This run uses the ASAP7 PDK with modified .lib files. The gates' delay, capacitance and power values were changed, so the results differ from those of the original ASAP7. The other PDK files (.lef, .gds, wire RC) are unchanged.

$ cat src/rtl/binary_bcd_seq_display.sv
// Sequential binary-to-BCD converter with 7-segment display output.
// A start pulse in IDLE captures `binary`. The double-dabble (shift-add-3)
// algorithm then converts it over WIDTH cycles, and the block presents
// registered BCD digits and active-low segment patterns.
// Ports:
//   clock, resetn    : clock, asynchronous active-low reset
//   start            : conversion request, sampled only in IDLE
//   binary[WIDTH]    : value to convert, sampled on the accepting edge
//   busy             : conversion in progress
//   done             : one-cycle pulse when bcd/hex/overflow update
//   overflow         : last result did not fit in DIGITS digits
//   bcd[4*DIGITS]    : result, digit 0 (units) at [3:0]
//   hex[7*DIGITS]    : segment patterns, digit 0 at [6:0], bit 6 = a .. bit 0 = g
module binary_bcd_seq_display #(
   parameter int unsigned WIDTH         = 7,
   parameter int unsigned DIGITS        = 3,
   parameter bit          BLANK_LEADING = 1'b1
) (
   input  logic                  clock,
   input  logic                  resetn,
   input  logic                  start,
   input  logic [WIDTH-1:0]      binary,
   output logic                  busy,
   output logic                  done,
   output logic                  overflow,
   output logic [4*DIGITS-1:0]   bcd,
   output logic [7*DIGITS-1:0]   hex
);

   localparam int unsigned BW = 4 * DIGITS;
   localparam int unsigned CW = $clog2(WIDTH + 1);

   typedef enum logic [1:0] {IDLE, SHIFT, DONE} state_t;

   state_t           state, state_n;
   logic [WIDTH-1:0] shreg, shreg_n;
   logic [BW-1:0]    scratch, scratch_n, corr;
   logic [CW-1:0]    cnt, cnt_n;
   logic             flag, flag_n;
   logic             busy_n, done_n, overflow_n;
   logic [BW-1:0]    bcd_n;
   logic             seen;
   logic [3:0]       dig;

   function automatic logic [6:0] seg7(input logic [3:0] d);
      case (d)
         4'd0:    seg7 = 7'b0000001;
         4'd1:    seg7 = 7'b1001111;
         4'd2:    seg7 = 7'b0010010;
         4'd3:    seg7 = 7'b0000110;
         4'd4:    seg7 = 7'b1001100;
         4'd5:    seg7 = 7'b0100100;
         4'd6:    seg7 = 7'b0100000;
         4'd7:    seg7 = 7'b0001111;
         4'd8:    seg7 = 7'b0000000;
         4'd9:    seg7 = 7'b0000100;
         default: seg7 = 7'b1111110;
      endcase
   endfunction

   // Add-3 correction: each digit >= 5 gets +3, no carry between digits.
   always_comb begin
      corr = scratch;
      for (int d = 0; d < int'(DIGITS); d++) begin
         if (scratch[4*d +: 4] >= 4'd5)
            corr[4*d +: 4] = scratch[4*d +: 4] + 4'd3;
      end
   end

   // Next-state and next-output logic.
   always_comb begin
      state_n    = state;
      shreg_n    = shreg;
      scratch_n  = scratch;
      cnt_n      = cnt;
      flag_n     = flag;
      busy_n     = busy;
      done_n     = 1'b0;
      overflow_n = overflow;
      bcd_n      = bcd;
      case (state)
         IDLE: begin
            if (start) begin
               shreg_n   = binary;
               scratch_n = '0;
               flag_n    = 1'b0;
               cnt_n     = CW'(WIDTH);
               busy_n    = 1'b1;
               state_n   = SHIFT;
            end
         end
         SHIFT: begin
            // A set corrected MSB would be lost by the shift: result cannot fit.
            if (corr[BW-1])
               flag_n = 1'b1;
            {scratch_n, shreg_n} = {corr, shreg} << 1;
            cnt_n = cnt - CW'(1);
            if (cnt == CW'(1))
               state_n = DONE;
         end
         DONE: begin
            overflow_n = flag;
            bcd_n      = flag ? '1 : scratch;
            done_n     = 1'b1;
            busy_n     = 1'b0;
            state_n    = IDLE;
         end
         default: state_n = IDLE;
      endcase
   end

   // State and output registers.
   always_ff @(posedge clock or negedge resetn) begin
      if (!resetn) begin
         state    <= IDLE;
         shreg    <= '0;
         scratch  <= '0;
         cnt      <= '0;
         flag     <= 1'b0;
         busy     <= 1'b0;
         done     <= 1'b0;
         overflow <= 1'b0;
         bcd      <= '0;
      end else begin
         state    <= state_n;
         shreg    <= shreg_n;
         scratch  <= scratch_n;
         cnt      <= cnt_n;
         flag     <= flag_n;
         busy     <= busy_n;
         done     <= done_n;
         overflow <= overflow_n;
         bcd      <= bcd_n;
      end
   end

   // Segment decode from the registered result, scanning from the top digit
   // so leading zeros can be blanked; digit 0 always shows.
   always_comb begin
      hex  = '1;
      seen = 1'b0;
      dig  = 4'd0;
      for (int i = int'(DIGITS) - 1; i >= 0; i--) begin
         dig = bcd[4*i +: 4];
         if (dig != 4'd0)
            seen = 1'b1;
         if (overflow)
            hex[7*i +: 7] = 7'b1111110;
         else if (BLANK_LEADING && !seen && (i > 0))
            hex[7*i +: 7] = 7'b1111111;
         else
            hex[7*i +: 7] = seg7(dig);
      end
   end

endmodule

$ cat config.mk
export PLATFORM = asap7
export DESIGN_NAME = binary_bcd_seq_display
export DESIGN_NICKNAME = d
export VERILOG_FILES = /design/src/rtl/binary_bcd_seq_display.sv
export SDC_FILE = /design/constraint.sdc
export NUM_CORES = 1
export LEC_CHECK = 0
export ABC_AREA = 0
export ABC_CLOCK_PERIOD_IN_PS = 173
export BUFFER_PORTS_ARGS = -buffer_cell BUFx2_ASAP7_75t_R
export CAP_MARGIN = 20
export CORE_UTILIZATION = 50
export CORNER = TC
export CTS_CLUSTER_SIZE = 40
export DETAILED_ROUTE_END_ITERATION = 16
export PLACE_DENSITY = 0.76
export SLEW_MARGIN = 30
export SYNTH_ARGS = -nofsm -noshare
export SYNTH_HDL_FRONTEND = slang
export SYNTH_SLANG_ARGS = --single-unit
export TC_NLDM_LIB_FILES = /design/modified/asap7sc7p5t_AO_RVT_TT_nldm_211120.lib /design/modified/asap7sc7p5t_INVBUF_RVT_TT_nldm_220122.lib /design/modified/asap7sc7p5t_OA_RVT_TT_nldm_211120.lib /design/modified/asap7sc7p5t_SIMPLE_RVT_TT_nldm_211120.lib /design/modified/asap7sc7p5t_SEQ_RVT_TT_nldm_220123.lib
$ cat constraint.sdc
# times in ps, capacitances in fF
create_clock -name clock -period 173 [get_ports clock]
set_input_delay 25.95 -clock clock [delete_from_list [all_inputs] [get_ports clock]]
set_output_delay 25.95 -clock clock [all_outputs]
set_load 1 [all_outputs]
$ cat asap7_excerpts/config.mk
# Excerpt of asap7/config.mk
# The design's config.mk overrides what is set with ?=.
export DONT_USE_CELLS          = *x1p*_ASAP7* *xp*_ASAP7*
export DONT_USE_CELLS          += SDF* ICG*
export IO_PLACER_H             ?= M4
export IO_PLACER_V             ?= M5
export MIN_ROUTING_LAYER       ?= M2
export MIN_CLK_ROUTING_LAYER   ?= M4
export MAX_ROUTING_LAYER       ?= M7
$ cat asap7_excerpts/tech.lef
# Excerpt of asap7/lef/asap7_tech_1x_201209.lef
LAYER M1
  TYPE ROUTING ;
  DIRECTION VERTICAL ;
  PITCH 0.036 ;
  WIDTH 0.018 ;
END M1
LAYER M2
  TYPE ROUTING ;
  DIRECTION HORIZONTAL ;
  WIDTH 0.018 ;
  PITCH 0.045 0.036 ;
END M2
LAYER M3
  TYPE ROUTING ;
  DIRECTION VERTICAL ;
  PITCH 0.036 ;
  WIDTH 0.018 ;
END M3
LAYER M4
  TYPE ROUTING ;
  DIRECTION HORIZONTAL ;
  PITCH 0.048 ;
  WIDTH 0.024 ;
END M4
LAYER M5
  TYPE ROUTING ;
  DIRECTION VERTICAL ;
  PITCH 0.048 ;
  WIDTH 0.024 ;
END M5
LAYER M6
  TYPE ROUTING ;
  DIRECTION HORIZONTAL ;
  PITCH 0.064 ;
  WIDTH 0.032 ;
END M6
LAYER M7
  TYPE ROUTING ;
  DIRECTION VERTICAL ;
  PITCH 0.064 ;
  WIDTH 0.032 ;
  TYPE ROUTING ;
  DIRECTION VERTICAL ;
END M7
# Excerpt of asap7/lef/asap7sc7p5t_28_R_1x_220121a.lef
SITE asap7sc7p5t
  CLASS CORE ;
  SIZE 0.054 BY 0.270 ;
END asap7sc7p5t
$ cat asap7_excerpts/setRC.tcl
# Excerpt of asap7/setRC.tcl
# Resistance in kohm and capacitance in fF, per um of wire. Final timing uses extracted values instead.
set_layer_rc -layer M2 -resistance 4.62311E-02 -capacitance 1.84542E-01
set_layer_rc -layer M3 -resistance 3.63251E-02 -capacitance 1.53955E-01
set_layer_rc -layer M4 -resistance 2.03083E-02 -capacitance 1.89434E-01
set_layer_rc -layer M5 -resistance 1.93005E-02 -capacitance 1.71593E-01
set_layer_rc -layer M6 -resistance 1.18619E-02 -capacitance 1.76146E-01
set_layer_rc -layer M7 -resistance 1.25311E-02 -capacitance 1.47030E-01
set_wire_rc -signal -resistance 3.23151E-02 -capacitance 1.73323E-01
set_wire_rc -clock -resistance 5.13971E-02 -capacitance 1.44549E-01
$ cat asap7_excerpts/modified/cells.lib
/* modified .lib: these are not the original PDK's values */
/* Excerpt of the modified library that the flow read. Cells: for some kinds of gate, the type with
   the most total area after synthesis of run 1. Some cells of the worst setup path after synthesis
   of run 1 are included. Delay tables are given for some arcs of that path, cut to the rows and
   columns near its slews and loads. Further tables are examples, with their first few index points
   only. All files have the units and conditions of the first. Everything else is left out. */
/* /design/modified/asap7sc7p5t_AO_RVT_TT_nldm_211120.lib (modified) */
library (asap7sc7p5t_AO_RVT_TT_nldm_211120) {
  delay_model : table_lookup;
  capacitive_load_unit (1,ff);
  leakage_power_unit : "1pW";
  time_unit : "1ps";
  voltage_unit : "1V";
  nom_voltage : 0.7;
  lu_table_template (delay_template_7x7_x1) {
    variable_1 : input_net_transition;
    variable_2 : total_output_net_capacitance;
  }
  power_lut_template (power_template_7x7_x1) {
    variable_1 : input_transition_time;
    variable_2 : total_output_net_capacitance;
  }
  cell (AOI21x1_ASAP7_75t_R) {
    area : 0.11664;
    leakage_power () {
      value : 64.7491;
    }
    pin (Y) {
      direction : output;
      function : "(!A1 * !B) + (!A2 * !B)";
      max_capacitance : 23.04;
      timing () {
        related_pin : "A1";
        timing_sense : negative_unate;
        timing_type : combinational;
        cell_rise (delay_template_7x7_x1) {
          index_1 ("5, 10, 20");
          index_2 ("0.36, 0.72, 1.44");
          values ( \
            "7.23711, 8.59054, 11.1911", \
            "8.34178, 9.68238, 12.2985", \
            "9.99002, 11.6039, 14.5111" \
          );
        }
      }
      internal_power () {
        related_pin : "B";
        when : "(!A1 * !A2)";
        rise_power (power_template_7x7_x1) {
          index_1 ("5, 10, 20");
          index_2 ("0.36, 0.72, 1.44");
          values ( \
            "0.207999, 0.211235, 0.215184", \
            "0.203288, 0.207313, 0.210955", \
            "0.203073, 0.203023, 0.204287" \
          );
        }
      }
    }
    pin (A1) {
      direction : input;
      capacitance : 0.789889;
    }
    pin (A2) {
      direction : input;
      capacitance : 0.683935;
    }
    pin (B) {
      direction : input;
      capacitance : 0.805403;
    }
  }
}
/* /design/modified/asap7sc7p5t_INVBUF_RVT_TT_nldm_220122.lib (modified) */
library (asap7sc7p5t_INVBUF_RVT_TT_nldm_211120) {
  lu_table_template (delay_template_7x7_x1) {
    variable_1 : input_net_transition;
    variable_2 : total_output_net_capacitance;
  }
  power_lut_template (power_template_7x7_x1) {
    variable_1 : input_transition_time;
    variable_2 : total_output_net_capacitance;
  }
  cell (BUFx2_ASAP7_75t_R) {
    area : 0.0729;
    leakage_power () {
      value : 95.4982;
    }
    pin (Y) {
      direction : output;
      function : "A";
      max_capacitance : 92.16;
      internal_power () {
        related_pin : "A";
        rise_power (power_template_7x7_x1) {
          index_1 ("5, 10");
          index_2 ("1.44, 2.88");
          values ( \
            "0.119917, 0.125652", \
            "0.117402, 0.122661" \
          );
        }
      }
    }
    pin (A) {
      direction : input;
      capacitance : 0.357967;
    }
  }
  cell (BUFx6f_ASAP7_75t_R) {
    area : 0.1458;
    pin (Y) {
      direction : output;
      function : "A";
      max_capacitance : 184.32;
      timing () {
        related_pin : "A";
        timing_sense : positive_unate;
        timing_type : combinational;
        cell_rise (delay_template_7x7_x1) {
          index_1 ("5, 10, 20");
          index_2 ("2.88, 5.76");
          values ( \
            "10.4291, 12.1484", \
            "11.6581, 13.3738", \
            "14.0051, 15.7139" \
          );
        }
      }
    }
    pin (A) {
      direction : input;
      capacitance : 0.805923;
    }
  }
  cell (INVx1_ASAP7_75t_R) {
    area : 0.04374;
    leakage_power () {
      value : 39.3923;
    }
    pin (Y) {
      direction : output;
      function : "!A";
      max_capacitance : 46.08;
      timing () {
        related_pin : "A";
        timing_sense : negative_unate;
        timing_type : combinational;
        cell_rise (delay_template_7x7_x1) {
          index_1 ("5, 10");
          index_2 ("0.72, 1.44");
          values ( \
            "8.08137, 11.5143", \
            "10.1783, 13.5906" \
          );
        }
      }
    }
    pin (A) {
      direction : input;
      capacitance : 0.471145;
    }
  }
}
/* /design/modified/asap7sc7p5t_OA_RVT_TT_nldm_211120.lib (modified) */
library (asap7sc7p5t_OA_RVT_TT_nldm_211120) {
  lu_table_template (delay_template_7x7_x1) {
    variable_1 : input_net_transition;
    variable_2 : total_output_net_capacitance;
  }
  cell (OA211x2_ASAP7_75t_R) {
    area : 0.11664;
    leakage_power () {
      value : 88.7298;
    }
    pin (Y) {
      direction : output;
      function : "(A1 * B * C) + (A2 * B * C)";
      max_capacitance : 92.16;
      timing () {
        related_pin : "A1";
        timing_sense : positive_unate;
        timing_type : combinational;
        cell_rise (delay_template_7x7_x1) {
          index_1 ("5, 10, 20");
          index_2 ("1.44, 2.88");
          values ( \
            "17.7135, 20.5325", \
            "18.6622, 21.4847", \
            "20.7462, 23.5585" \
          );
        }
      }
    }
    pin (A1) {
      direction : input;
      capacitance : 0.42464;
    }
    pin (A2) {
      direction : input;
      capacitance : 0.44971;
    }
    pin (B) {
      direction : input;
      capacitance : 0.342616;
    }
    pin (C) {
      direction : input;
      capacitance : 0.351875;
    }
  }
}
/* /design/modified/asap7sc7p5t_SIMPLE_RVT_TT_nldm_211120.lib (modified) */
library (asap7sc7p5t_SIMPLE_RVT_TT_nldm_211120) {
  lu_table_template (delay_template_7x7_x1) {
    variable_1 : input_net_transition;
    variable_2 : total_output_net_capacitance;
  }
  cell (AND3x1_ASAP7_75t_R) {
    area : 0.08748;
    leakage_power () {
      value : 60.456;
    }
    pin (Y) {
      direction : output;
      function : "(A * B * C)";
      max_capacitance : 46.08;
    }
    pin (A) {
      direction : input;
      capacitance : 0.583857;
    }
    pin (B) {
      direction : input;
      capacitance : 0.547485;
    }
    pin (C) {
      direction : input;
      capacitance : 0.546767;
    }
  }
  cell (AND4x2_ASAP7_75t_R) {
    area : 0.11664;
    pin (Y) {
      direction : output;
      function : "(A * B * C * D)";
      max_capacitance : 92.16;
      timing () {
        related_pin : "D";
        timing_sense : positive_unate;
        timing_type : combinational;
        cell_rise (delay_template_7x7_x1) {
          index_1 ("5, 10");
          index_2 ("2.88, 5.76");
          values ( \
            "36.1144, 42.9356", \
            "36.9586, 43.7814" \
          );
        }
      }
    }
    pin (A) {
      direction : input;
      capacitance : 0.588161;
    }
    pin (B) {
      direction : input;
      capacitance : 0.545643;
    }
    pin (C) {
      direction : input;
      capacitance : 0.543196;
    }
    pin (D) {
      direction : input;
      capacitance : 0.560158;
    }
  }
  cell (NAND2x1_ASAP7_75t_R) {
    area : 0.08748;
    leakage_power () {
      value : 48.3548;
    }
    pin (Y) {
      direction : output;
      function : "(!A) + (!B)";
      max_capacitance : 46.08;
    }
    pin (A) {
      direction : input;
      capacitance : 0.950576;
    }
    pin (B) {
      direction : input;
      capacitance : 0.950718;
    }
  }
  cell (NAND2x2_ASAP7_75t_R) {
    area : 0.1458;
    pin (Y) {
      direction : output;
      function : "(!A) + (!B)";
      max_capacitance : 92.16;
      timing () {
        related_pin : "B";
        timing_sense : negative_unate;
        timing_type : combinational;
        cell_rise (delay_template_7x7_x1) {
          index_1 ("10, 20, 40");
          index_2 ("1.44, 2.88");
          values ( \
            "8.33895, 10.81", \
            "10.8951, 13.7046", \
            "14.5681, 18.3436" \
          );
        }
      }
    }
    pin (A) {
      direction : input;
      capacitance : 1.84517;
    }
    pin (B) {
      direction : input;
      capacitance : 1.95794;
    }
  }
  cell (NOR2x1_ASAP7_75t_R) {
    area : 0.08748;
    leakage_power () {
      value : 54.1614;
    }
    pin (Y) {
      direction : output;
      function : "(!A * !B)";
      max_capacitance : 46.08;
    }
    pin (A) {
      direction : input;
      capacitance : 0.690938;
    }
    pin (B) {
      direction : input;
      capacitance : 0.701854;
    }
  }
  cell (NOR3x2_ASAP7_75t_R) {
    area : 0.2916;
    pin (Y) {
      direction : output;
      function : "(!A * !B * !C)";
      max_capacitance : 92.16;
      timing () {
        related_pin : "B";
        timing_sense : negative_unate;
        timing_type : combinational;
        cell_fall (delay_template_7x7_x1) {
          index_1 ("20, 40");
          index_2 ("1.44, 2.88");
          values ( \
            "17.3093, 20.2405", \
            "22.9901, 26.7793" \
          );
        }
      }
    }
    pin (A) {
      direction : input;
      capacitance : 1.83737;
    }
    pin (B) {
      direction : input;
      capacitance : 1.79686;
    }
    pin (C) {
      direction : input;
      capacitance : 1.65757;
    }
  }
  cell (OR3x1_ASAP7_75t_R) {
    area : 0.08748;
    leakage_power () {
      value : 49.3933;
    }
    pin (Y) {
      direction : output;
      function : "(A) + (B) + (C)";
      max_capacitance : 46.08;
    }
    pin (A) {
      direction : input;
      capacitance : 0.490952;
    }
    pin (B) {
      direction : input;
      capacitance : 0.459041;
    }
    pin (C) {
      direction : input;
      capacitance : 0.459279;
    }
  }
  cell (OR5x1_ASAP7_75t_R) {
    area : 0.11664;
    pin (Y) {
      direction : output;
      function : "(A) + (B) + (C) + (D) + (E)";
      max_capacitance : 46.08;
      timing () {
        related_pin : "A";
        timing_sense : positive_unate;
        timing_type : combinational;
        cell_fall (delay_template_7x7_x1) {
          index_1 ("20, 40");
          index_2 ("0.72, 1.44, 2.88");
          values ( \
            "25.3864, 28.294, 32.9403", \
            "28.8413, 31.6401, 36.271" \
          );
        }
      }
    }
    pin (A) {
      direction : input;
      capacitance : 0.428829;
    }
    pin (B) {
      direction : input;
      capacitance : 0.389824;
    }
    pin (C) {
      direction : input;
      capacitance : 0.388445;
    }
    pin (D) {
      direction : input;
      capacitance : 0.388968;
    }
    pin (E) {
      direction : input;
      capacitance : 0.419934;
    }
  }
  cell (TIEHIx1_ASAP7_75t_R) {
    area : 0.04374;
    leakage_power () {
      value : 0.613783;
    }
    pin (H) {
      direction : output;
      function : "1";
    }
  }
  cell (XNOR2x2_ASAP7_75t_R) {
    area : 0.16038;
    leakage_power () {
      value : 175.037;
    }
    pin (Y) {
      direction : output;
      function : "(A * B) + (!A * !B)";
      max_capacitance : 92.16;
      timing () {
        related_pin : "A";
        timing_sense : positive_unate;
        timing_type : combinational;
        when : "B";
        cell_rise (delay_template_7x7_x1) {
          index_1 ("5, 10");
          index_2 ("1.44, 2.88, 5.76");
          values ( \
            "17.8753, 20.892, 26.0726", \
            "18.8178, 21.8341, 27.0158" \
          );
        }
      }
    }
    pin (A) {
      direction : input;
      capacitance : 0.865663;
    }
    pin (B) {
      direction : input;
      capacitance : 0.83691;
    }
  }
}
/* /design/modified/asap7sc7p5t_SEQ_RVT_TT_nldm_220123.lib (modified) */
library (asap7sc7p5t_SEQ_RVT_TT_nldm_220123) {
  lu_table_template (delay_template_7x7) {
    variable_1 : input_net_transition;
    variable_2 : total_output_net_capacitance;
  }
  power_lut_template (passive_power_template_7x1) {
    variable_1 : input_transition_time;
  }
  cell (DFFASRHQNx1_ASAP7_75t_R) {
    area : 0.37908;
    leakage_power () {
      value : 135.621;
    }
    pin (QN) {
      direction : output;
      function : "IQN";
      max_capacitance : 46.08;
      timing () {
        related_pin : "CLK";
        timing_sense : non_unate;
        timing_type : rising_edge;
        cell_rise (delay_template_7x7) {
          index_1 ("5, 10");
          index_2 ("0.72, 1.44");
          values ( \
            "37.4388, 41.225", \
            "38.6978, 42.4828" \
          );
        }
      }
    }
    pin (CLK) {
      direction : input;
      capacitance : 0.314771;
      internal_power () {
        when : "(!D * !RESETN * !SETN * !QN)";
        rise_power (passive_power_template_7x1) {
          index_1 ("5, 10, 20");
          values ( \
            "0.18691, 0.184876, 0.18146" \
          );
        }
      }
    }
    pin (D) {
      direction : input;
      capacitance : 0.381942;
    }
    pin (RESETN) {
      direction : input;
      capacitance : 0.503057;
    }
    pin (SETN) {
      direction : input;
      capacitance : 0.734026;
    }
    ff (IQN,IQNN) {
      clear : "!SETN";
      clocked_on : "CLK";
      next_state : "!D";
      preset : "!RESETN";
    }
  }
}
Results with the modified .lib:
* Cells and area after synthesis of run 1, for the excerpt's cell types *
cells by type
  cell              number  total area (um^2)
  DFFASRHQNx1       40      15.163
  BUFx2             36      2.624
  AOI21x1           19      2.216
  AND3x1            22      1.925
  OA211x2           15      1.750
  NAND2x1           16      1.400
  OR3x1             16      1.400
  INVx1             29      1.268
  NOR2x1            10      0.875
  XNOR2x2           3       0.481
  BUFx6f            2       0.292
  NAND2x2           2       0.292
  NOR3x2            1       0.292
  AND4x2            1       0.117
  OR5x1             1       0.117
  TIEHIx1           1       0.044
  other types (15)  97      9.827
  all cells         311     40.080

* Cell delays on the worst setup path before layout of run 1 *
Ideal clock, no wire load.

launch
  path kind = register to output
  launch clock arrival = 0.0 ps

arc by arc
  cell         pins     edges       input transition (ps)  fanout  load capacitance (fF)  cell delay (ps)
  DFFASRHQNx1  CLK->QN  rise->rise  0.0                    1       0.81                   36.6
  BUFx6f       A->Y     rise->rise  14.6                   10      5.75                   14.4
  AND4x2       D->Y     rise->rise  9.1                    3       3.08                   37.3
  NOR3x2       B->Y     rise->fall  21.7                   3       2.34                   19.7
  OR5x1        A->Y     fall->fall  22.3                   1       1.96                   30.3
  NAND2x2      B->Y     fall->rise  16.1                   1       1.00                   9.1

end of the path
  arrival time = 147.4 ps
  required time = 147.1 ps
  slack = -0.4 ps

Results with the modified .lib:
==> out/metrics.csv, run 1 <==
metric,value,unit
CTS Buffer Depth,2,
Slew Limit Fails,0,
Die W,11.0,um
Pre-antenna DRT Iters,2,
post-synthesis adder-cell area fraction,0,%
Area contributors post-synth,"DFFASRHQNx1 38%, BUFx2 6.5%, AOI21x1 5.5%, AO21x1 5.2%, AND3x1 4.8%",
cell taking the most area after synthesis,DFFASRHQNx1,
Clock Skew,2.62,ps
Max IR drop VDD,0.0109,V
hold_buf cts,0,
first-pass GRT wire length,1220,um
worst endpoint required time,147,ps
Multi-input gate area,20.3,um2
core box area,77.0,um2
Ant. Diodes,0,
vias in the first global route,2709,
Worst Setup Start Kind,flop,
Layout area overhead,29.4,%
Commonest cells post-synth,"40 x DFFASRHQNx1, 36 x BUFx2, 29 x INVx1, 24 x AO21x1, 22 x AND3x1",
Final period util,121,%
main combinational cell family by area after synthesis,compound AO/OA/AOI/OAI gates,
post-synthesis xor/xnor area fraction,1.20,%
post-synthesis compound-gate area fraction,28.4,%
post-route ant nets,0,
Placed Instances,451,
WL/cell,1.53,um
Post-Syn Instances,311,
Worst setup EP type,output port,
Setup WS post-layout,-36.8,ps
Max Fclk,4770,MHz
share of post-route cells with drive strength above 1,40.7,%
Post-Syn Area,40.1,um2
"Seq/Total Area, Yosys",37.8,%
P_sw,0.883,mW
Final Critical Period,210,ps
normalized max-slew margin,70.6,%
final wirelength,724,um
simple-gate area share of the yosys netlist,20.1,%
leakage,25.6,nW
async set or reset register ratio after synthesis,100,%
measured slew at the worst slew-check pin,94.2,ps
Clock Sinks,40,
FF/Latch Area,15.2,um2
Switching Share,42.6,%
Root Buffer,BUFx2,
"CTS clk-pin slew, worst paths",21,ps
GRT Util Overall,7.46,%
violated checks,setup timing,
Synth cell types,31,
Die ar.,120,um2
gpl congestion,0.539,
Via-to-Cell Ratio,6.25,
#FFs+latches synth,40,
Int Power,1.19,mW
top cell type's share of synthesized area,37.8,%
Residual DRC,0,
1st-iter DRT viols,61,
post-route non-filler standard cell count,472,
Inserted Clock Buffers,5,
top-count cell post-synth,DFFASRHQNx1,
Flop pwr share,21.8,%
die height,11.0,um
status,finished with violations,
Final setup viols,21,
RSZ-0062 raised after global routing,yes,
worst hold path class,input pin to asynchronous set/reset pin,
CTS tree,built,
Clk pwr share,5.0,%
Synth Area per Inst,0.129,um2
pin count of the biggest net entering global routing,41,
WHS,7.54,ps
post-DP HPWL,531,um
Setup CP Type,flop to output port,
Clock Latency Late Sink,32,ps
Most used DFF post-synth,DFFASRHQNx1,
WP data arrival,184,ps
combinational power share,73.3,%
row count,32,
H-tree depth,2,
Port Buffer Count,45,
Initial Utilization,52.1,%
synth warn,1,
Nets,417,
GRT overflow,0,
max cap viols,0,
io pins,46,
Fin. Hold Viols,0,
total of fill cells in the finished design,379,
Vias,2949,
crit path max fanout,2,
PD cells,40000,mW/mm2
logic make-up after synthesis:
logic type                count (synthesis)
DFF                                      40
xor gates and xnor gates                  3
other                                     1
buffers and inverters                    79
and+or+nand+nor                          86
AOI/OAI and AO/OA                       102
timing repair:
item,4_1_cts,5_1_grt
pin swaps,20,10
cloned,1,0
setup endpoints to repair,20,21
resized for setup,33,3
setup buffers,14,1
placed cells by master (no fill, tap or decap), types with 15 or more instances in the layout:
cell         instances
AND3x1              22
AO21x1              24
AOI21x1             19
BUFx2               31
BUFx3               20
BUFx6f              43
DFFASRHQNx1         40
INVx1               25
OA211x2             15
OA21x2              15
OR3x1               16
TIEHIx1             40
per-stage QoR:
| step | power, mW | utilization [%] | setup WS (ps) | area (um2) | TNS (ps) |
|---|---|---|---|---|---|
| after floorplan | 1.47 | - | 1.53 | 41.8 | 0 |
| after global placement | 1.80 | 63.0 | 0.349 | 48.5 | 0 |
| after detailed placement | 1.83 | 63.0 | -2.72 | 48.5 | -2.72 |
| after CTS | 2.08 | 67.3 | -36.2 | 51.8 | -410 |
| after global routing | 2.18 | 67.4 | -45.0 | 51.9 | -571 |
| final | 2.08 | 67.4 | -36.8 | 51.9 | -423 |
worst max-delay path, stage by stage (launching register included):
cell	delay, ps
DFFASRHQNx1	46
AND4x2	39
NOR3x2	16
OR5x1	31
NAND2x2	8
BUFx3	11
sequential cells by signal, summed over array words and instances (netlist names):
register	cells
state	2
overflow	1
done	1
bcd	12
shreg	7
flag	1
scratch	12
cnt	3
busy	1
power groups by stage:
stage / Clock (mW) / Sequential [mW] / Combinational, mW
after floorplan: 0 / 0.358 / 1.11
after global placement: 0 / 0.459 / 1.34
after detailed placement: 0 / 0.464 / 1.36
after CTS: 0.105 / 0.450 / 1.52
after global routing: 0.113 / 0.463 / 1.61
final: 0.103 / 0.452 / 1.52
per-layer routing:
metal | GRT usage (%) | routed length [um] | vias to the layer above
M5 | 1.62 | 11 | 0
M2 | 17.0 | 276 | 1596
M6 | 0 | 0 | 0
M3 | 15.9 | 378 | 145
M1 | - | - | 1195
M4 | 1.60 | 57 | 13
M7 | 0 | 0 | -
worst paths after layout:
check	from	end	slack, ps	cells after the start
max	bcd[8]$_DFFE_PN0P_	hex[10]	-37	5
min	resetn	cnt[1]$_DFFE_PN0P_	8	1
max reg2reg	state[0]$_DFFE_PN0P_	bcd[1]$_DFFE_PN0P_	17	5
min reg2reg	shreg[1]$_DFFE_PN0P_	shreg[1]$_DFFE_PN0P_	40	1
max in group asynchronous	resetn	bcd[1]$_DFFE_PN0P_	143	1
min in group clock	binary[0]	shreg[0]$_DFFE_PN0P_	11	2
final cells by class:
| cell class | count | share of cell area, % |
|---|---|---|
| sequential | 40 | 29.2 |
| tie | 40 | 3.37 |
| clock buffer | 7 | 1.15 |
| clock inverter | 1 | 0.141 |
| multi-input combinational | 191 | 39.1 |
| timing repair buffer | 90 | 19.6 |
| tap | 64 | 3.60 |
| inverter | 39 | 3.80 |
No activity file was read; power rests on OpenSTA's default activity.
==> run 2, diff against run 1 <==
Settings changed: ABC_AREA 0 to 1, PLACE_DENSITY 0.76 to 0.77.
Results with the modified .lib:
==> out/metrics.csv, run 2 <==
metric,value,unit,change
status,finished with violations,,
violated checks,setup timing,,
final core occ,66.1,%,-1.3 points
worst hold path class,input pin to asynchronous set/reset pin,,
placed instance area,43.7,um2,-9.8%
cell taking the most area after synthesis,DFFASRHQNx1,,
crit path max fanout,7,,+5
worst endpoint required time,147,ps,about the same
post-route ant nets,0,,unchanged
Via-to-Cell Ratio,6.10,,-2.4%
Area contributors post-synth,"DFFASRHQNx1 40%, OAI21x1 11%, NAND2x1 6.5%, OA22x2 5.1%, AOI21x1 5.0%",,
Placed Instances,404,,-10%
Most used DFF post-synth,DFFASRHQNx1,,
Clock Skew,2.81,ps,+0.191 ps
Initial Utilization,52.1,%,about the same
CP Buf/Inv Count,3,,+2
Crit path depth,6,,+1
vias in the first global route,2436,,-10%
pin count of the biggest net entering global routing,41,,unchanged
highest-count cells in the layout ignoring fill and taps,"40 x DFFASRHQNx1, 40 x TIEHIx1, 35 x OAI21x1",,
Inserted Clock Buffers,5,,unchanged
synth warn,1,,unchanged
Pre-antenna DRT Iters,2,,unchanged
Largest regs,"bcd x12, scratch x12, shreg x7",,
Max IR drop VDD,0.00931,V,-15%
Slew Limit Fails,0,,unchanged
Setup WS post-layout,-20.6,ps,+16.2 ps
gpl congestion,0.504,,-6.5%
"CTS clk-pin slew, worst paths",20,ps,about the same
CP top delay family,flip-flops,,
CTS tree,built,,
Worst Setup Start Kind,flop,,
io pins,46,,unchanged
Residual DRC,0,,unchanged
final instance area,47.5,um2,-8.4%
top-count cell post-synth,DFFASRHQNx1,,
leakage,21.0,nW,-18%
WL/cell,1.51,um,-1.8%
die height,10.7,um,-2.7%
Die W,10.7,um,-2.7%
crit-path cells,INVx4 -> BUFx6f -> AOI21x1 -> OA21x2 -> OAI21x1 -> BUFx3,,
Port Buffer Count,45,,unchanged
Synth Area per Inst,0.139,um2,+8.0%
Fin. Hold Viols,0,,unchanged
RSZ-0062 raised after global routing,yes,,
post-DP HPWL,476,um,-10%
slowest CP cell,DFFASRHQNx1,,
final wirelength,645,um,-11%
share of post-route cells with drive strength above 1,41.3,%,+0.57 points
async set or reset register ratio after synthesis,100,%,unchanged
hold_buf cts,0,,unchanged
Max Fclk,5170,MHz,+8.4%
Ant. Diodes,0,,unchanged
normalized max-slew margin,69.5,%,-1.1 points
CP startpoint,overflow$_DFFE_PN0P_,,
Worst path max stage delay,50,ps,+4 ps
Clock Latency Late Sink,32,ps,about the same
Root Buffer,BUFx2,,
measured slew at the worst slew-check pin,97.6,ps,+3.42 ps
PD cells,38900,mW/mm2,-2.7%
Worst setup EP type,output port,,
Commonest cells post-synth,"40 x DFFASRHQNx1, 35 x OAI21x1, 28 x NAND2x1, 23 x INVx1, 16 x AOI21x1",,
Post-Syn Instances,269,,-14%
Post-Syn Area,37.4,um2,-6.6%
Vias,2611,,-11%
total of fill cells in the finished design,382,,+0.79%
Die ar.,113,um2,-5.4%
CTS Buffer Depth,2,,unchanged
M4 WL post-DR,49,um,-14%
Layout area overhead,26.8,%,
Nets,375,,-10%
Final period util,112,%,-9.4 points
row count,31,,-3.1%
top cell type's share of synthesized area,40.5,%,+2.7 points
Synth cell types,33,,+6.5%
"Power, Total",1.85,mW,-11%
GRT overflow,0,,unchanged
post-route non-filler standard cell count,428,,-9.3%
M3 WL post-DR,330,um,-13%
#FFs+latches synth,40,,unchanged
core box area,71.9,um2,-6.6%
1st-iter DRT viols,39,,-36%
WP data arrival,168,ps,-16 ps
Setup CP Type,flop to output port,,
Reg2Reg Launch Point,state[0]$_DFFE_PN0P_,,
GRT Util Overall,7.02,%,-0.44 points
max cap viols,0,,unchanged
worst r2r path cells,4,,-1
Final Critical Period,194,ps,-16.2 ps
H-tree depth,2,,unchanged
first-pass GRT wire length,1060,um,-13%
Final setup viols,21,,unchanged
wire length on M2,249,um,-9.8%
"Seq/Total Area, Yosys",40.5,%,+2.7 points
Clock Sinks,40,,unchanged
run 2: worst paths after layout:
path	endpoint	slack, ps
max	hex[10]	-21
min	bcd[1]$_DFFE_PN0P_	6
max reg2reg	bcd[3]$_DFFE_PN0P_	10
min reg2reg	scratch[3]$_DFFE_PN0P_	40
max in group asynchronous	shreg[3]$_DFFE_PN0P_	141
min in group clock	shreg[0]$_DFFE_PN0P_	8
run 2: where the power goes:
| group | total, mW | internal (mW) | leakage (nW) | switching, mW |
|---|---|---|---|---|
| combinational | 1.31 | 0.671 | 17.4 | 0.637 |
| sequential | 0.449 | 0.323 | 3.28 | 0.126 |
| clock | 0.0915 | 0.0273 | 0.385 | 0.0642 |
| total | 1.85 | 1.02 | 21.0 | 0.827 |
run 2: stage by stage:
stage          setup TNS (ps)  hold slack, ps  worst slack, ps
6_report                 -266            6.47            -20.6
5_1_grt                  -438            3.84            -29.4
3_5_place_dp                0            41.2             11.4
2_1_floorplan               0            10.5             14.6
3_3_place_gp                0            40.5             13.2
4_1_cts                  -267            6.33            -18.9
run 2: metal layers:
metal	global-route usage [%]	vias to the layer above	share of wire (%)
M6	0	0	0
M3	14.8	110	51
M5	1.54	0	2.5
M1	-	1027	-
M4	2.42	21	7.6
M7	0	-	0
M2	15.4	1453	39
run 2: final cells by class:
type	count	area, um2	area share [%]
Multi-Input combinational cell	168	18.2	38.4
Inverter	38	2.26	4.76
Tie cell	40	1.75	3.68
Timing Repair Buffer	72	7.70	16.2
Clock buffer	6	0.437	0.921
Clock inverter	2	0.131	0.276
Sequential cell	40	15.2	31.9
Tap cell	62	1.81	3.81
run 2: worst register-to-register path, stage by stage, from the launching register on:
cell	delay [ps]
DFFASRHQNx1	57
INVx5	19
NOR2x2	15
NAND2x1	34
OA22x2	26
run 2: cells by family after synthesis:
kind of cell,Yosys count,synth area share [%]
DFF,40,40.5
and+or+nand+nor,70,16.7
xor gates and xnor gates,4,1.71
buffers and inverters,60,11.3
AOI/OAI and AO/OA,94,29.6
other,1,0.117
run 2: timing repair:
item,in CTS,in global routing
gates resized for setup,35,2
endpoints found under the setup margin,21,21
pin swaps,14,11
setup buffers,11,9
==> run 3, diff against run 2 <==
Settings changed: ABC_CLOCK_PERIOD_IN_PS 173 to not set, PLACE_DENSITY 0.77 to 0.74.
Clock period 173 ps to 220 ps, I/O delays scaled along.
Results with the modified .lib:
==> out/metrics.csv, run 3 (synthesized netlist as in run 2, its figures left out) <==
metric,value,unit,change
core box area,71.9,um2,unchanged
Flop pwr share,28.9,%,+4.6 points
Nets,354,,-5.6%
Clock Skew,2.74,ps,-0.0688 ps
CP startpoint,overflow$_DFFE_PN0P_,,
Largest regs,"bcd x12, scratch x12, shreg x7",,
leakage,16.6,nW,-21%
wire length on M2,235,um,-5.6%
post-route setup TNS,0,ps,+266 ps
Max IR drop VDD,0.00566,V,-39%
Fin. Hold Viols,0,,unchanged
Residual DRC,0,,unchanged
final core occ,60.7,%,-5.4 points
WL/cell,1.48,um,-2.1%
CP Capture Point,hex[17],,
Vias,2460,,-5.8%
row count,31,,unchanged
Clk pwr share,6.0,%,+1.0 points
first-pass GRT wire length,1000,um,-5.6%
share of post-route cells with drive strength above 1,35.8,%,-5.5 points
final wirelength,599,um,-7.1%
Ant. Diodes,0,,unchanged
H-tree depth,2,,unchanged
worst hold path class,input pin to asynchronous set/reset pin,,
Die ar.,113,um2,unchanged
highest-count cells in the layout ignoring fill and taps,"50 x BUFx2, 40 x DFFASRHQNx1, 40 x TIEHIx1",,
post-route ant nets,0,,unchanged
CTS Buffer Depth,2,,unchanged
CTS tree,built,,
Final setup viols,0,,-100%
Worst Setup Start Kind,flop,,
WP data arrival,176,ps,+9 ps
Clock Latency Late Sink,33,ps,about the same
M3 WL post-DR,296,um,-10%
placed instance area,42.6,um2,-2.7%
RSZ-0062 raised after global routing,no,,
Pre-antenna DRT Iters,3,,+1
"CTS clk-pin slew, worst paths",20,ps,about the same
Root Buffer,BUFx2,,
measured slew at the worst slew-check pin,115,ps,+17.5 ps
combinational power share,65.1,%,-5.6 points
r2r setup slk,41,ps,+31 ps
Final Critical Period,209,ps,
Slew Limit Fails,0,,unchanged
reg2reg end,shreg[1]$_DFFE_PN0P_,,
Setup CP Type,flop to output port,,
vias in the first global route,2318,,-4.8%
max cap viols,0,,unchanged
Inserted Clock Buffers,5,,unchanged
Max Fclk,4770,MHz,
1st-iter DRT viols,23,,-41%
crit path max fanout,8,,+1
Clock Sinks,40,,unchanged
Via-to-Cell Ratio,6.06,,-0.68%
worst endpoint required time,187,ps,+40 ps
Die W,10.7,um,unchanged
M4 WL post-DR,48,um,-2.0%
die height,10.7,um,unchanged
Final period util,95.2,%,
GRT overflow,0,,unchanged
status,finished clean,,
Reg2Reg Launch Point,state[0]$_DFFE_PN0P_,,
Layout area overhead,16.5,%,
P_sw,0.605,mW,-27%
post-DP HPWL,466,um,-2.2%
Int Power,0.685,mW,-33%
PD cells,29600,mW/mm2,-24%
CTS resizes,0,,-100%
io pins,46,,unchanged
normalized max-slew margin,64.0,%,-5.5 points
GRT Util Overall,6.68,%,-0.34 points
Worst setup EP type,output port,,
Port Buffer Count,45,,unchanged
Initial Utilization,52.1,%,unchanged
"most common cell after layout, fill and taps aside",BUFx2,,
worst r2r path cells,5,,+1
pin count of the biggest net entering global routing,41,,unchanged
gpl congestion,0.521,,+3.4%
Switching Share,46.9,%,+2.1 points
final instance area,43.6,um2,-8.2%
## run 3: final cells by class
class / instances / area [um2]
Fill cell: 446 / 28.3
Multi-Input combinational cell: 168 / 18.0
Sequential cell: 40 / 15.2
Timing Repair Buffer: 51 / 4.16
Inverter: 38 / 2.13
Tap cell: 62 / 1.81
Tie cell: 40 / 1.75
Clock buffer: 7 / 0.598
## run 3: power groups by stage
stage,Combinational (mW),Clock [mW],Sequential (mW)
final,0.841,0.0777,0.372
after floorplan,0.765,0,0.326
after global placement,0.819,0,0.378
after CTS,0.830,0.0790,0.376
after detailed placement,0.828,0,0.380
after global routing,0.894,0.0859,0.383
## run 3: what timing repair did
item,CTS,global route
hold buffers,0,0
endpoints found under the setup margin,0,4
setup buffers,0,3
## run 3: how the worst min path moves through the flow
stage / start / endpoint / slack, ps / cells past startpoint
6_report: resetn / cnt[1]$_DFFE_PN0P_ / 6 / 1
5_1_grt: binary[0] / shreg[0]$_DFFE_PN0P_ / 10 / 2
4_1_cts: binary[0] / shreg[0]$_DFFE_PN0P_ / 14 / 2
3_5_place_dp: shreg[6]$_DFFE_PN0P_ / scratch[0]$_DFFE_PN0P_ / 41 / 1
3_3_place_gp: shreg[6]$_DFFE_PN0P_ / scratch[0]$_DFFE_PN0P_ / 40 / 1
2_1_floorplan: resetn / bcd[0]$_DFFE_PN0P_ / 18 / 0
## run 3: routing by layer
layer,share of wire [%],track usage (%)
M7,0,0
M6,0,0
M5,3.0,2.06
M4,8.0,2.45
M3,49,13.4
M2,39,14.7
## run 3: stage by stage
stage               hold WS [ps]  cells  setup WS, ps  power, mW
finish                      6.12    406          10.6       1.29
global route                10.4    406         0.269       1.36
CTS                         13.6    403          2.79       1.28
detailed placement          41.5    396          40.4       1.21
global placement            40.5    396          43.2       1.20
floorplan                   17.6    308          54.6       1.09
## run 3: worst max-delay path: stages (launching register included)
cell	delay [ps]
DFFASRHQNx1	53
INVx4	19
AOI21x1	22
NAND2x1	14
INVx1	15
OAI21x1	7
BUFx2	13
